`src/rtl/pipe_delay_reg.sv`:
```
// -----------------------------------------------------------------------------
// pipe_delay_reg
//   WIDTH-bit, DEPTH-stage delay line with per-stage valid bits, stall enable,
//   synchronous flush and a registered occupancy count.
//
//   Optional build macro: PIPE_DELAY_REG_TAPS_EN
//     When defined, every stage's data and valid bit are exported on taps_o /
//     tap_vld_o as direct register views. When undefined those ports do not
//     exist and the core behaves identically.
// -----------------------------------------------------------------------------
module pipe_delay_reg #(
  parameter  int WIDTH = 8,
  parameter  int DEPTH = 4,
  localparam int CNT_W = $clog2(DEPTH + 1)
) (
  input  logic             clk,
  input  logic             reset,
  input  logic             en_i,
  input  logic             clr_i,
  input  logic [WIDTH-1:0] d_i,
  input  logic             vld_i,
  output logic [WIDTH-1:0] q_o,
  output logic             vld_o,
  output logic [CNT_W-1:0] fill_o,
  output logic             full_o
`ifdef PIPE_DELAY_REG_TAPS_EN
  ,
  output logic [DEPTH*WIDTH-1:0] taps_o,
  output logic [DEPTH-1:0]       tap_vld_o
`endif
);

  // Stage storage: index 0 is the input stage, DEPTH-1 drives the outputs.
  logic [WIDTH-1:0] r_data [DEPTH];
  logic [DEPTH-1:0] r_vld;
  logic [CNT_W-1:0] r_fill;

  // Next occupancy value for an enabled, non-flushing edge.
  logic [CNT_W-1:0] w_fill_nxt;

  // Number of valid stages recomputed from the valid bits (invariant check).
  logic [CNT_W-1:0] w_popcount;

  // Shift register: reset > flush > advance > hold.
  // NOTE: the data array is reset too, not just the valid bits, so q_o and
  // the taps are never X even for stages that were never written.
  always_ff @(posedge clk or negedge reset) begin
    if (!reset) begin
      for (int k = 0; k < DEPTH; k++) begin
        r_data[k] <= '0;
      end
      r_vld <= '0;
    end else if (clr_i) begin
      for (int k = 0; k < DEPTH; k++) begin
        r_data[k] <= '0;
      end
      r_vld <= '0;
    end else if (en_i) begin
      // NOTE: non-blocking assignments make every stage sample its
      // predecessor's pre-edge value, so the loop order does not matter.
      r_data[0] <= d_i;
      r_vld[0]  <= vld_i;
      for (int k = 1; k < DEPTH; k++) begin
        r_data[k] <= r_data[k-1];
        r_vld[k]  <= r_vld[k-1];
      end
    end
  end

  // Occupancy delta: one word in, one word out, both, or neither.
  always_comb begin
    // NOTE: default first so every path assigns w_fill_nxt and no latch forms.
    w_fill_nxt = r_fill;
    if (vld_i && !r_vld[DEPTH-1]) begin
      w_fill_nxt = r_fill + CNT_W'(1);
    end else if (!vld_i && r_vld[DEPTH-1]) begin
      w_fill_nxt = r_fill - CNT_W'(1);
    end
  end

  // Occupancy register, moves only on edges that actually shift the pipe.
  always_ff @(posedge clk or negedge reset) begin
    if (!reset) begin
      r_fill <= '0;
    end else if (clr_i) begin
      r_fill <= '0;
    end else if (en_i) begin
      r_fill <= w_fill_nxt;
    end
  end

  // Population count of the valid bits, used only by the invariant check.
  always_comb begin
    w_popcount = '0;
    for (int k = 0; k < DEPTH; k++) begin
      w_popcount = w_popcount + CNT_W'(r_vld[k]);
    end
  end

  assign q_o    = r_data[DEPTH-1];
  assign vld_o  = r_vld[DEPTH-1];
  assign fill_o = r_fill;
  assign full_o = (r_fill == CNT_W'(DEPTH));

`ifdef PIPE_DELAY_REG_TAPS_EN
  // Flatten the stage array onto the tap bus, stage k at [k*WIDTH +: WIDTH].
  for (genvar g = 0; g < DEPTH; g++) begin : g_taps
    assign taps_o[g*WIDTH +: WIDTH] = r_data[g];
  end
  assign tap_vld_o = r_vld;
`else
  // Taps not built: stage contents are visible only through q_o / vld_o.
`endif

`ifndef SYNTHESIS
  // The counter must always agree with the number of valid stages.
  a_fill_matches_valid : assert property (
    @(posedge clk) disable iff (!reset) (r_fill == w_popcount)
  );

  // The counter can never exceed the number of stages.
  a_fill_bounded : assert property (
    @(posedge clk) disable iff (!reset) (r_fill <= CNT_W'(DEPTH))
  );
`endif

endmodule
```
`config.mk`:
```
export PLATFORM = asap7
export DESIGN_NAME = pipe_delay_reg
export DESIGN_NICKNAME = d
export VERILOG_FILES = /design/src/rtl/pipe_delay_reg.sv
export SDC_FILE = /design/constraint.sdc
export NUM_CORES = 1
export LEC_CHECK = 0
export ABC_CLOCK_PERIOD_IN_PS = 240
export BUFFER_PORTS_ARGS = -buffer_cell BUFx2_ASAP7_75t_R
export CAP_MARGIN = 30
export CORE_MARGIN = 1.2
export CORE_UTILIZATION = 62
export CORNER = BC
export DETAILED_ROUTE_END_ITERATION = 6
export PLACE_DENSITY = 0.86
export SLEW_MARGIN = 20
export SYNTH_ARGS = -nofsm -noshare
export SYNTH_HDL_FRONTEND = slang
export SYNTH_SLANG_ARGS = --single-unit
export TNS_END_PERCENT = 100
```
`constraint.sdc`:
```
# times in ps, capacitances in fF
create_clock -name clk -period 240 [get_ports clk]
set_input_delay 48 -clock clk [delete_from_list [all_inputs] [get_ports clk]]
set_output_delay 48 -clock clk [all_outputs]
set_load 5 [all_outputs]
```
# After elaboration in Yosys (flattened, before gate mapping)
# Index checks and enable logic that the tools add are counted.
# word_totals
ff_bits	39
input_bits	13
out_inout_bits	13
# classes
addsub	2
n_eq_ne	1
n_mux	8
reduce_logical	7
# ops
cell	count
$mux W32	2
$mux W3	4
$mux W4	2
$add A3 B1 Y3 const B	1
$eq A3 B3 Y1 const B	1
$reduce_bool A3 Y1	1
$sub A3 B1 Y3 const B	1
$logic_and A1 B1 Y1	2
$logic_not A1 Y1	2
$reduce_and A2 Y1	1
$reduce_bool A2 Y1	1

# Longest topological paths before layout
# Gate-level depths: netlist (run 1).
# depth
word_depth	6
ltp_mapped	7
mapped_depth_nobuf	7

# Worst setup path after synthesis (run 1)
# OpenSTA, ideal clock, no wires.
# synth_path
kind	reg-to-reg
from	reg r_fill[0], in the netlist fill_o[0]
to	reg r_fill[2], in the netlist fill_o[2]
t_arrival_ps	153.3
required_ps	225.2
slack_ps	71.9
stages_incl_launch_ff	7
path_cell_list	DFFASRHQNx1 INVx1 FAx1 INVx1 AND3x1 OR3x1 AND3x1
# synth_via
elab_chain_len	5
elab_cells_between_ends	6
# synth_rtl
item	line	source
from (decl)	36	logic [CNT_W-1:0] r_fill;
from (signal assigned)	88	r_fill <= w_fill_nxt;
$sub A3 B1 Y3	77	w_fill_nxt = r_fill - CNT_W'(1);
$mux W3	76	end else if (!vld_i && r_vld[DEPTH-1]) begin
$mux W3 *	74	if (vld_i && !r_vld[DEPTH-1]) begin
$mux W3 *	87	end else if (en_i) begin
$mux W3 *	85	end else if (clr_i) begin
# Every way passes the cells marked *; elsewhere a longest branch is shown, timed or not. The select of a mux whose other input is x is not followed.
# A chain may end at the register's enable or synchronous reset.

# Worst setup path in the final report (run 1)
# layout_path
from	reg r_fill[2], in the netlist fill_o[2]
to	out full_o
# layout_via
elab_chain_len	1
# layout_rtl
item	line	source
$eq A3 B3 Y1	103	assign full_o = (r_fill == CNT_W'(DEPTH));
to (decl)	25	output logic full_o
# Every way passes these cells.

==> results of run 1 <==
[power groups by stage]
stage          sequential (mW)  clock, mW  combinational, mW
6_report                 0.193      0.145             0.0892
3_3_place_gp             0.198          0             0.0871
3_5_place_dp             0.199          0             0.0889
2_1_floorplan            0.197          0             0.0751
5_1_grt                  0.194      0.156             0.0939
4_1_cts                  0.193      0.147             0.0894
[flip-flops by register name (all words and copies together) (netlist names)]
name / flops
fill_o: 3
r_vld: 4
q_o: 8
r_data: 24
[layout make-up]
| cell class | instances | area [um2] | area share [%] |
|---|---|---|---|
| Clock buffer | 8 | 0.787 | 2.56 |
| Sequential cell | 39 | 14.8 | 48.0 |
| Inverter | 25 | 1.11 | 3.60 |
| Tap cell | 46 | 1.34 | 4.36 |
| Multi-Input combinational cell | 86 | 8.84 | 28.7 |
| Timing Repair Buffer | 29 | 2.23 | 7.24 |
| Tie cell | 39 | 1.71 | 5.54 |
[worst max-delay path, stage by stage, from the launching register on]
cell         delay (ps)
DFFASRHQNx1          42
INVx1                17
AND3x1               21
BUFx2                19
[synthesized netlist by cell type, drive strengths merged]
library cell / count
XNOR2: 1
NAND2: 37
AND2: 2
TIEHI: 1
AND3: 4
DFFASRHQN: 39
FA: 1
OA211: 37
NOR2: 1
INV: 25
OAI21: 1
OA21: 1
OR3: 1
BUF: 19
[metrics by stage]
step | instance area (um2) | std cells
finish | 30.8 | 272
floorplan | 28.0 | 208
global route | 30.8 | 272
global placement | 30.0 | 264
detailed placement | 30.0 | 264
CTS | 30.8 | 272
[worst paths after layout]
path                                              from                     end  cells past startpoint
worst max-delay path             fill_o[2]$_DFFE_PN0P_                  full_o                      3
worst min-delay path                             reset      q_o[6]$_DFFE_PN0P_                      1
worst max register to register    r_vld[3]$_DFFE_PN0P_   fill_o[2]$_DFFE_PN0P_                      7
worst min register to register  r_data[20]$_DFFE_PN0P_  r_data[12]$_DFFE_PN0P_                      2
max in group asynchronous                        reset    r_vld[0]$_DFFE_PN0P_                      1
min in group clk                                d_i[1]  r_data[25]$_DFFE_PN0P_                      2
[routing by layer]
layer	wire length (um)	part of all wire (%)	vias up	global-route usage [%]
M3	193	51	89	13.2
M5	11	2.9	0	1.96
M1	-	-	614	-
M2	139	37	853	13.5
M7	0	0	-	0
M4	35	9.2	15	2.71
M6	0	0	0	0
[kinds of logic (layout without fill, tap and decap cells)]
| family | after synthesis | after routing | synth area share, % |
|---|---|---|---|
| AO/OA/AOI/OAI | 39 | 39 | 17.2 |
| buffers and inverters | 44 | 62 | 10.3 |
| adder cells (fa/ha/maj) | 1 | 1 | 0.774 |
| other | 1 | 39 | 0.166 |
| flip-flops | 39 | 39 | 56.1 |
| AND/OR/NAND/NOR | 45 | 45 | 14.9 |
| XOR/XNOR | 1 | 1 | 0.608 |
==> flow_summary.toml, run 1 <==
[layout]
diodes = 0
syn_to_final_growth_pct = 16.8
layout.nets = 239
layout-drive-gt1-share_pct = 35.0
finish.utilization_pct = 76.5
mostFrequentLayoutCells = "DFFASRHQNx1 (39), TIEHIx1 (39), NAND2x1 (37), OA211x2 (37), BUFx2 (31)"
n_fill_cell = 202

[clocking]
cts-root-buf = "BUFx2"
cts_setup_buffers = 0
clock_latency_ps = 38
clock_path_buffers = 2
ctsResizeCount = 0
cts_tree = "built"
ctsHoldBuffers = 0
clkTransAtPathRegs_ps = 23
clock-sinks = 39
numCtsBuffers = 5
htree_num_levels = 2

[power_and_ir_drop]
powerDensity_nw_per_um2 = 13900
swShare_pct = 31.9
leakage_nw = 13.3
comb_power_share_pct = 20.8
power.total_uw = 428
p_int_uw = 291
clockPowerShare_pct = 34.0
ir_drop_uv = 4660
p_sw_uw = 137
seqPwrFrac_pct = 45.2

[route]
drtPass1Iterations = 4
drc_errors = 0
drtIter0Drc = 32
wl_per_cell_um = 1.39
num_vias = 1571
via_per_inst = 5.78
totalWireLength_um = 379
antenna_left = 0

[die]
die_w_um = 8.92
pin_count = 26
core-area_um2 = 40.2
die_h_um = 8.92
dieArea_um2 = 79.6
start_util_pct = 65.5
num_rows = 23

[synthesis]
synth_area_per_cell_um2 = 0.155
synth.top_cell.area_share_pct = 56.1
syn-cell-area_um2 = 26.4
synthTopCellsByArea = "DFFASRHQNx1 (56%), OA211x2 (16%), NAND2x1 (12%)"
yosys_warnings = 1
ys_ff_latch = 39
syn_inst = 170
synth_top_area_cell = "DFFASRHQNx1"
synth_cell_types = 18
synth-seq-area-share_pct = 56.1

[sta]
worstMarginPinSlew_ps = 125
hold_viol_final = 0
setup_viol = 0
finalMaxSlewViolations = 0
period_minus_slack_ps = 185
rsz0062_at_grt = "false"
timing.hold.ws_ps = 25.8
fmax_mhz = 5410
final.setup_skew_ps = 3.52
setup_ws_ps = 55.1
max-slew-margin-rel_pct = 60.9
finalSetupTns_ps = 0
finalCritPeriodShare_pct = 77.1

[grt]
grt_pass1_wl_um = 653
grt_max_degree = 40
gr-usage-all-layers_pct = 6.41
grt_pass1_vias = 1477
overflow = 0

[worst_setup_path]
path_max_fanout = 4
r2r_setup_slack_ps = 60
worstSetupEndpointType = "output port"
crit_required_ps = 192
arrival_ps = 137
crit_type = "register to output port"
start_kind = "register"

[job]
cap_violations = 0

[placed_design]
preCtsSetupSlack_ps = 55.4
place_hpwl_um = 261
place.port_buffers = 25
place_congestion = 0.489

[hold_path]
hold_class = "input pin to async pin"

[outcome]
status = "completed"
(Power assumes the default switching activity.)
==> inputs of run 2 (changes only) <==
Settings changed: ABC_CLOCK_PERIOD_IN_PS 240 to 170, CORE_UTILIZATION 62 to 52, PLACE_DENSITY 0.86 to 0.77.
Clock period 240 ps to 170 ps, I/O delays scaled along.
==> run 2 against run 1 <==
  * Non-clock buffer count grew 5
  * Critical path type is now register to register
  * Sequential cell count did not move
  * Worst hold slack worse by 16 ps
  * Routed wire length is 5.0% lower
  * Clock power grew 43%
  * Register-to-register slack worse by 54 ps
  * First-iteration DRC count increased by 63%
==> flow_summary.toml, run 2 (synthesis gave the netlist of run 1 again) <==
[sta]
hold_viol_final = 0
finalMaxSlewViolations = 0
max-slew-margin-rel_pct = 61.2
final.setup_skew_ps = 3.39
rsz0062_at_grt = "false"
finalSetupTns_ps = 0
worstMarginPinSlew_ps = 124
period_minus_slack_ps = 165
fmax_mhz = 6070
setup_viol = 0
timing.hold.ws_ps = 10.1
finalCritPeriodShare_pct = 96.9

[worst_setup_path]
crit_type = "register to register"
start_kind = "register"
critPathMaxStageDelay_ps = 46
path_cells = "AND2x2, INVx2, FAx1, INVx1, AND3x1, OR3x1, AND3x1"
cpMaxStageDelayCell = "DFFASRHQNx1"
cpMostUsedCell = "AND3x1"
worstSetupEndpointType = "register"
path_max_fanout = 3
arrival_ps = 191
crit_required_ps = 196

[clocking]
clock-sinks = 39
clock_latency_ps = 39
clkTransAtPathRegs_ps = 28
cts-root-buf = "BUFx2"
htree_num_levels = 2
clock_path_buffers = 2
numCtsBuffers = 5
cts_tree = "built"

[layout]
seq_area_um2 = 14.8
diodes = 0
mostFrequentLayoutCells = "DFFASRHQNx1 (39), TIEHIx1 (39), NAND2x1 (37), OA211x2 (37), BUFx2 (28)"
multi_input_area_um2 = 8.84
layout-drive-gt1-share_pct = 37.7
largest-register = "r_data"
n_fill_cell = 287
syn_to_final_growth_pct = 18.9
layout.nets = 244
largest_reg_flops = 24

[power_and_ir_drop]
seqPwrFrac_pct = 44.7
powerDensity_nw_per_um2 = 19500
p_int_uw = 403
p_sw_uw = 208
ir_drop_uv = 4540
clockPowerShare_pct = 34.0
comb_power_share_pct = 21.3
leakage_nw = 13.8
swShare_pct = 34.0

[route]
wl_m2_um = 141
drc_errors = 0
num_vias = 1570
totalWireLength_um = 360
antenna_left = 0
drtIter0Drc = 52
wl_m4_um = 35
wl_m3_um = 174
via_per_inst = 5.59
wl_per_cell_um = 1.28
drtPass1Iterations = 4

[grt]
grt_use_m2_pct = 11.5
grt_pass1_wl_um = 609
gr-usage-m3_pct = 9.96
grt_pass1_vias = 1402
busiest_layer = "M2"
grt_max_degree = 40
overflow = 0
use_m4_pct = 2.88
gr-usage-all-layers_pct = 5.23

[die]
die_w_um = 9.52
pin_count = 26
start_util_pct = 55.2
num_rows = 25
die_h_um = 9.52
dieArea_um2 = 90.6
core-area_um2 = 47.7

[placed_design]
place_congestion = 0.485
place_hpwl_um = 251
place.port_buffers = 25

[job]
cap_violations = 0

[hold_path]
hold_class = "input pin to register"

[outcome]
status = "completed"
==> run 2: changes by cell type in the layout (fill, tap and decap cells not counted), moves of 2 or more <==
cell | previous run | this run
INVx4 | 0 | 2
INVx1 | 24 | 21
BUFx2 | 31 | 28
BUFx8 | 2 | 0
BUFx3 | 3 | 11
INVx2 | 1 | 4
==> run 2: worst paths after layout <==
| path | to | cells after the start | from | slack, ps |
|---|---|---|---|---|
| max in group asynchronous | r_data[8]$_DFFE_PN0P_ | 1 | reset | 131 |
| min in group asynchronous | q_o[6]$_DFFE_PN0P_ | 1 | reset | 10 |
| worst min-delay path | r_data[31]$_DFFE_PN0P_ | 2 | d_i[7] | 10 |
| worst max register to register | fill_o[2]$_DFFE_PN0P_ | 7 | r_vld[3]$_DFFE_PN0P_ | 5 |
| worst max-delay path | fill_o[2]$_DFFE_PN0P_ | 7 | r_vld[3]$_DFFE_PN0P_ | 5 |
| worst min register to register | r_data[9]$_DFFE_PN0P_ | 2 | r_data[17]$_DFFE_PN0P_ | 52 |
==> run 2: per-layer routing <==
metal / up-vias / share of wire, %
M1: 624 / -
M2: 868 / 39
M3: 64 / 48
M4: 14 / 9.7
M5: 0 / 2.5
M6: 0 / 0
M7: - / 0
==> run 2: final cells by class <==
class	instances	area share (%)
Timing Repair Buffer	34	8.42
Clock inverter	2	0.558
Sequential cell	39	47.2
Clock buffer	6	1.91
Tap cell	50	4.65
Inverter	25	3.67
Tie cell	39	5.44
Multi-Input combinational cell	86	28.2
==> run 2: timing repair <==
item / CTS / global route
pin swaps: 0 / 4
resized for setup: 1 / 4
setup endpoints to repair: 1 / 5
setup buffers: 2 / 1
hold buffers: 0 / 0
==> run 2: power by group through the flow <==
stage	Clock, mW	Sequential [mW]	Combinational (mW)
2_1_floorplan	0	0.279	0.106
3_3_place_gp	0	0.279	0.126
3_5_place_dp	0	0.280	0.127
4_1_cts	0.209	0.273	0.129
5_1_grt	0.221	0.274	0.137
6_report	0.208	0.273	0.130
==> run 2: per-stage QoR <==
step	util, %	std cells	power [mW]	setup slack (ps)	instance area [um2]
final	65.6	281	0.610	5.35	31.3
after floorplan	-	208	0.385	1.90	28.0
after CTS	65.3	280	0.611	1.03	31.2
after detailed placement	63.3	270	0.406	1.89	30.2
after global routing	65.6	281	0.632	0.286	31.3
after global placement	63.3	270	0.405	4.82	30.2
==> run 2: critical path: cells and delay by family, from the launching register on <==
kind,cells,cell delay [ps]
and+or+nand+nor,4,73
DFF,1,46
buffers and inverters,2,17
adders and majority gates,1,15
==> inputs of run 3 (changes only) <==
Settings changed: REMOVE_ABC_BUFFERS set to 1, SLEW_MARGIN 20 to not set.
==> run 3 against run 2 <==
  * Power shrank 0.96%
  * Via count grew 6.0%
  * Sequential cell count is the same
  * Worst hold slack lost 0.28 ps
  * Critical path depth shrank 4
  * Sequential share of layout area grew 0.29 points
  * First-iteration DRC count grew 38%
  * Sequential power is essentially flat
  * Combinational power is essentially flat
  * Global-route usage grew 0.50 points
  * Clock power shrank 2%
  * Critical endpoint is now full_o
==> flow_summary.toml, run 3 (synthesis gave the netlist of run 1 again) <==
[sta]
fmax_mhz = 6060
rsz0062_at_grt = "false"
timing.hold.ws_ps = 9.81
finalCritPeriodShare_pct = 97.1
max-slew-margin-rel_pct = 58.8
period_minus_slack_ps = 165
finalSetupTns_ps = 0
hold_viol_final = 0
setup_viol = 0
final.setup_skew_ps = 3.10
finalMaxSlewViolations = 0
worstMarginPinSlew_ps = 132

[clocking]
cts_tree = "built"
clock-sinks = 39
numCtsBuffers = 5
clock_path_buffers = 2
cts-root-buf = "BUFx2"
ctsHoldBuffers = 0
clkTransAtPathRegs_ps = 24
clock_latency_ps = 38
htree_num_levels = 2

[die]
core-area_um2 = 47.7
pin_count = 26
dieArea_um2 = 90.6
num_rows = 25
die_h_um = 9.52
start_util_pct = 55.2
die_w_um = 9.52

[layout]
layout-drive-gt1-share_pct = 36.2
diodes = 0
largest-register = "r_data"
largest_reg_flops = 24
stdcell_count = 279
mostFrequentLayoutCells = "DFFASRHQNx1 (39), TIEHIx1 (39), NAND2x1 (37), OA211x2 (37), BUFx2 (31)"
syn_to_final_growth_pct = 18.1
finish.utilization_pct = 65.3
layout.nets = 242

[worst_setup_path]
crit_required_ps = 136
arrival_ps = 131
path_max_fanout = 4
crit_type = "register to output port"
worstSetupEndpointType = "output port"
r2r_setup_slack_ps = 6
start_kind = "register"

[job]
cap_violations = 0

[route]
antenna_left = 0
drtPass1Iterations = 4
wl_per_cell_um = 1.44
num_vias = 1664
via_per_inst = 5.96
drc_errors = 0
totalWireLength_um = 401
drtIter0Drc = 72

[grt]
grt_pass1_vias = 1557
overflow = 0
grt_pass1_wl_um = 669
grt_max_degree = 40
gr-usage-all-layers_pct = 5.73

[placed_design]
place_hpwl_um = 256
place_inst = 268
place.port_buffers = 25
place_congestion = 0.506

[power_and_ir_drop]
ir_drop_uv = 4400
leakage_nw = 13.7
swShare_pct = 32.5
powerDensity_nw_per_um2 = 19400
clockPowerShare_pct = 33.5
p_int_uw = 408
seqPwrFrac_pct = 45.1
power.total_uw = 604
p_sw_uw = 196
comb_power_share_pct = 21.4

[hold_path]
hold_class = "input pin to async pin"

[outcome]
status = "completed"
==> run 3: cell types whose count changed in the layout (fill, tap and decap cells not counted) <==
| cell | before | now |
|---|---|---|
| INVx1 | 21 | 23 |
| BUFx2 | 28 | 31 |
| INVx4 | 2 | 0 |
| BUFx3 | 11 | 7 |
| INVx2 | 4 | 2 |
| BUFx6f | 0 | 1 |
==> run 3: timing repair <==
action / CTS / global route
pin swaps: 0 / 0
cloned: 0 / 0
resized for setup: 1 / 1
endpoints found under the setup margin: 2 / 1
setup buffers: 1 / 2
==> run 3: power groups by stage <==
stage	combinational, mW	clock, mW	sequential [mW]
global placement	0.125	0	0.280
detailed placement	0.126	0	0.280
finish	0.129	0.203	0.273
CTS	0.128	0.205	0.273
global route	0.136	0.215	0.274
floorplan	0.0900	0	0.279
==> run 3: per-layer routing <==
metal	vias up	part of all wire [%]	global-route usage [%]	wire, um
M7	-	0	0	0
M1	620	-	-	-
M5	0	3.2	1.61	13
M3	84	49	11.2	198
M6	0	0	0	0
M2	941	38	12.7	151
M4	19	9.5	2.56	38
==> run 3: area by class of cell <==
type | instances | area, um2
timing repair buffer | 32 | 2.51
clock buffer | 8 | 0.744
tap | 50 | 1.46
sequential | 39 | 14.8
multi-input combinational | 86 | 8.84
fill | 261 | 16.6
tie | 39 | 1.71
inverter | 25 | 1.12
==> run 3: final timing paths <==
kind | startpoint | to | cells past startpoint
setup / recovery | fill_o[2]$_DFFE_PN0P_ | full_o | 3
hold / removal | reset | q_o[6]$_DFFE_PN0P_ | 1
hold reg to reg | r_data[20]$_DFFE_PN0P_ | r_data[12]$_DFFE_PN0P_ | 2
max in group asynchronous | reset | r_vld[3]$_DFFE_PN0P_ | 1
min in group clk | d_i[4] | r_data[28]$_DFFE_PN0P_ | 2
setup reg to reg | r_vld[3]$_DFFE_PN0P_ | fill_o[2]$_DFFE_PN0P_ | 7
==> run 3: stage by stage <==
step	setup WS (ps)	area, um2
2_1_floorplan	1.75	26.4
3_3_place_gp	3.16	30.1
3_5_place_dp	0.844	30.1
4_1_cts	1.36	31.0
5_1_grt	0.257	31.2
6_report	4.99	31.2
==> run 3: critical path: stages (launching register included) <==
cell         delay (ps)
DFFASRHQNx1          45
INVx2                12
AND3x1               19
BUFx3                17
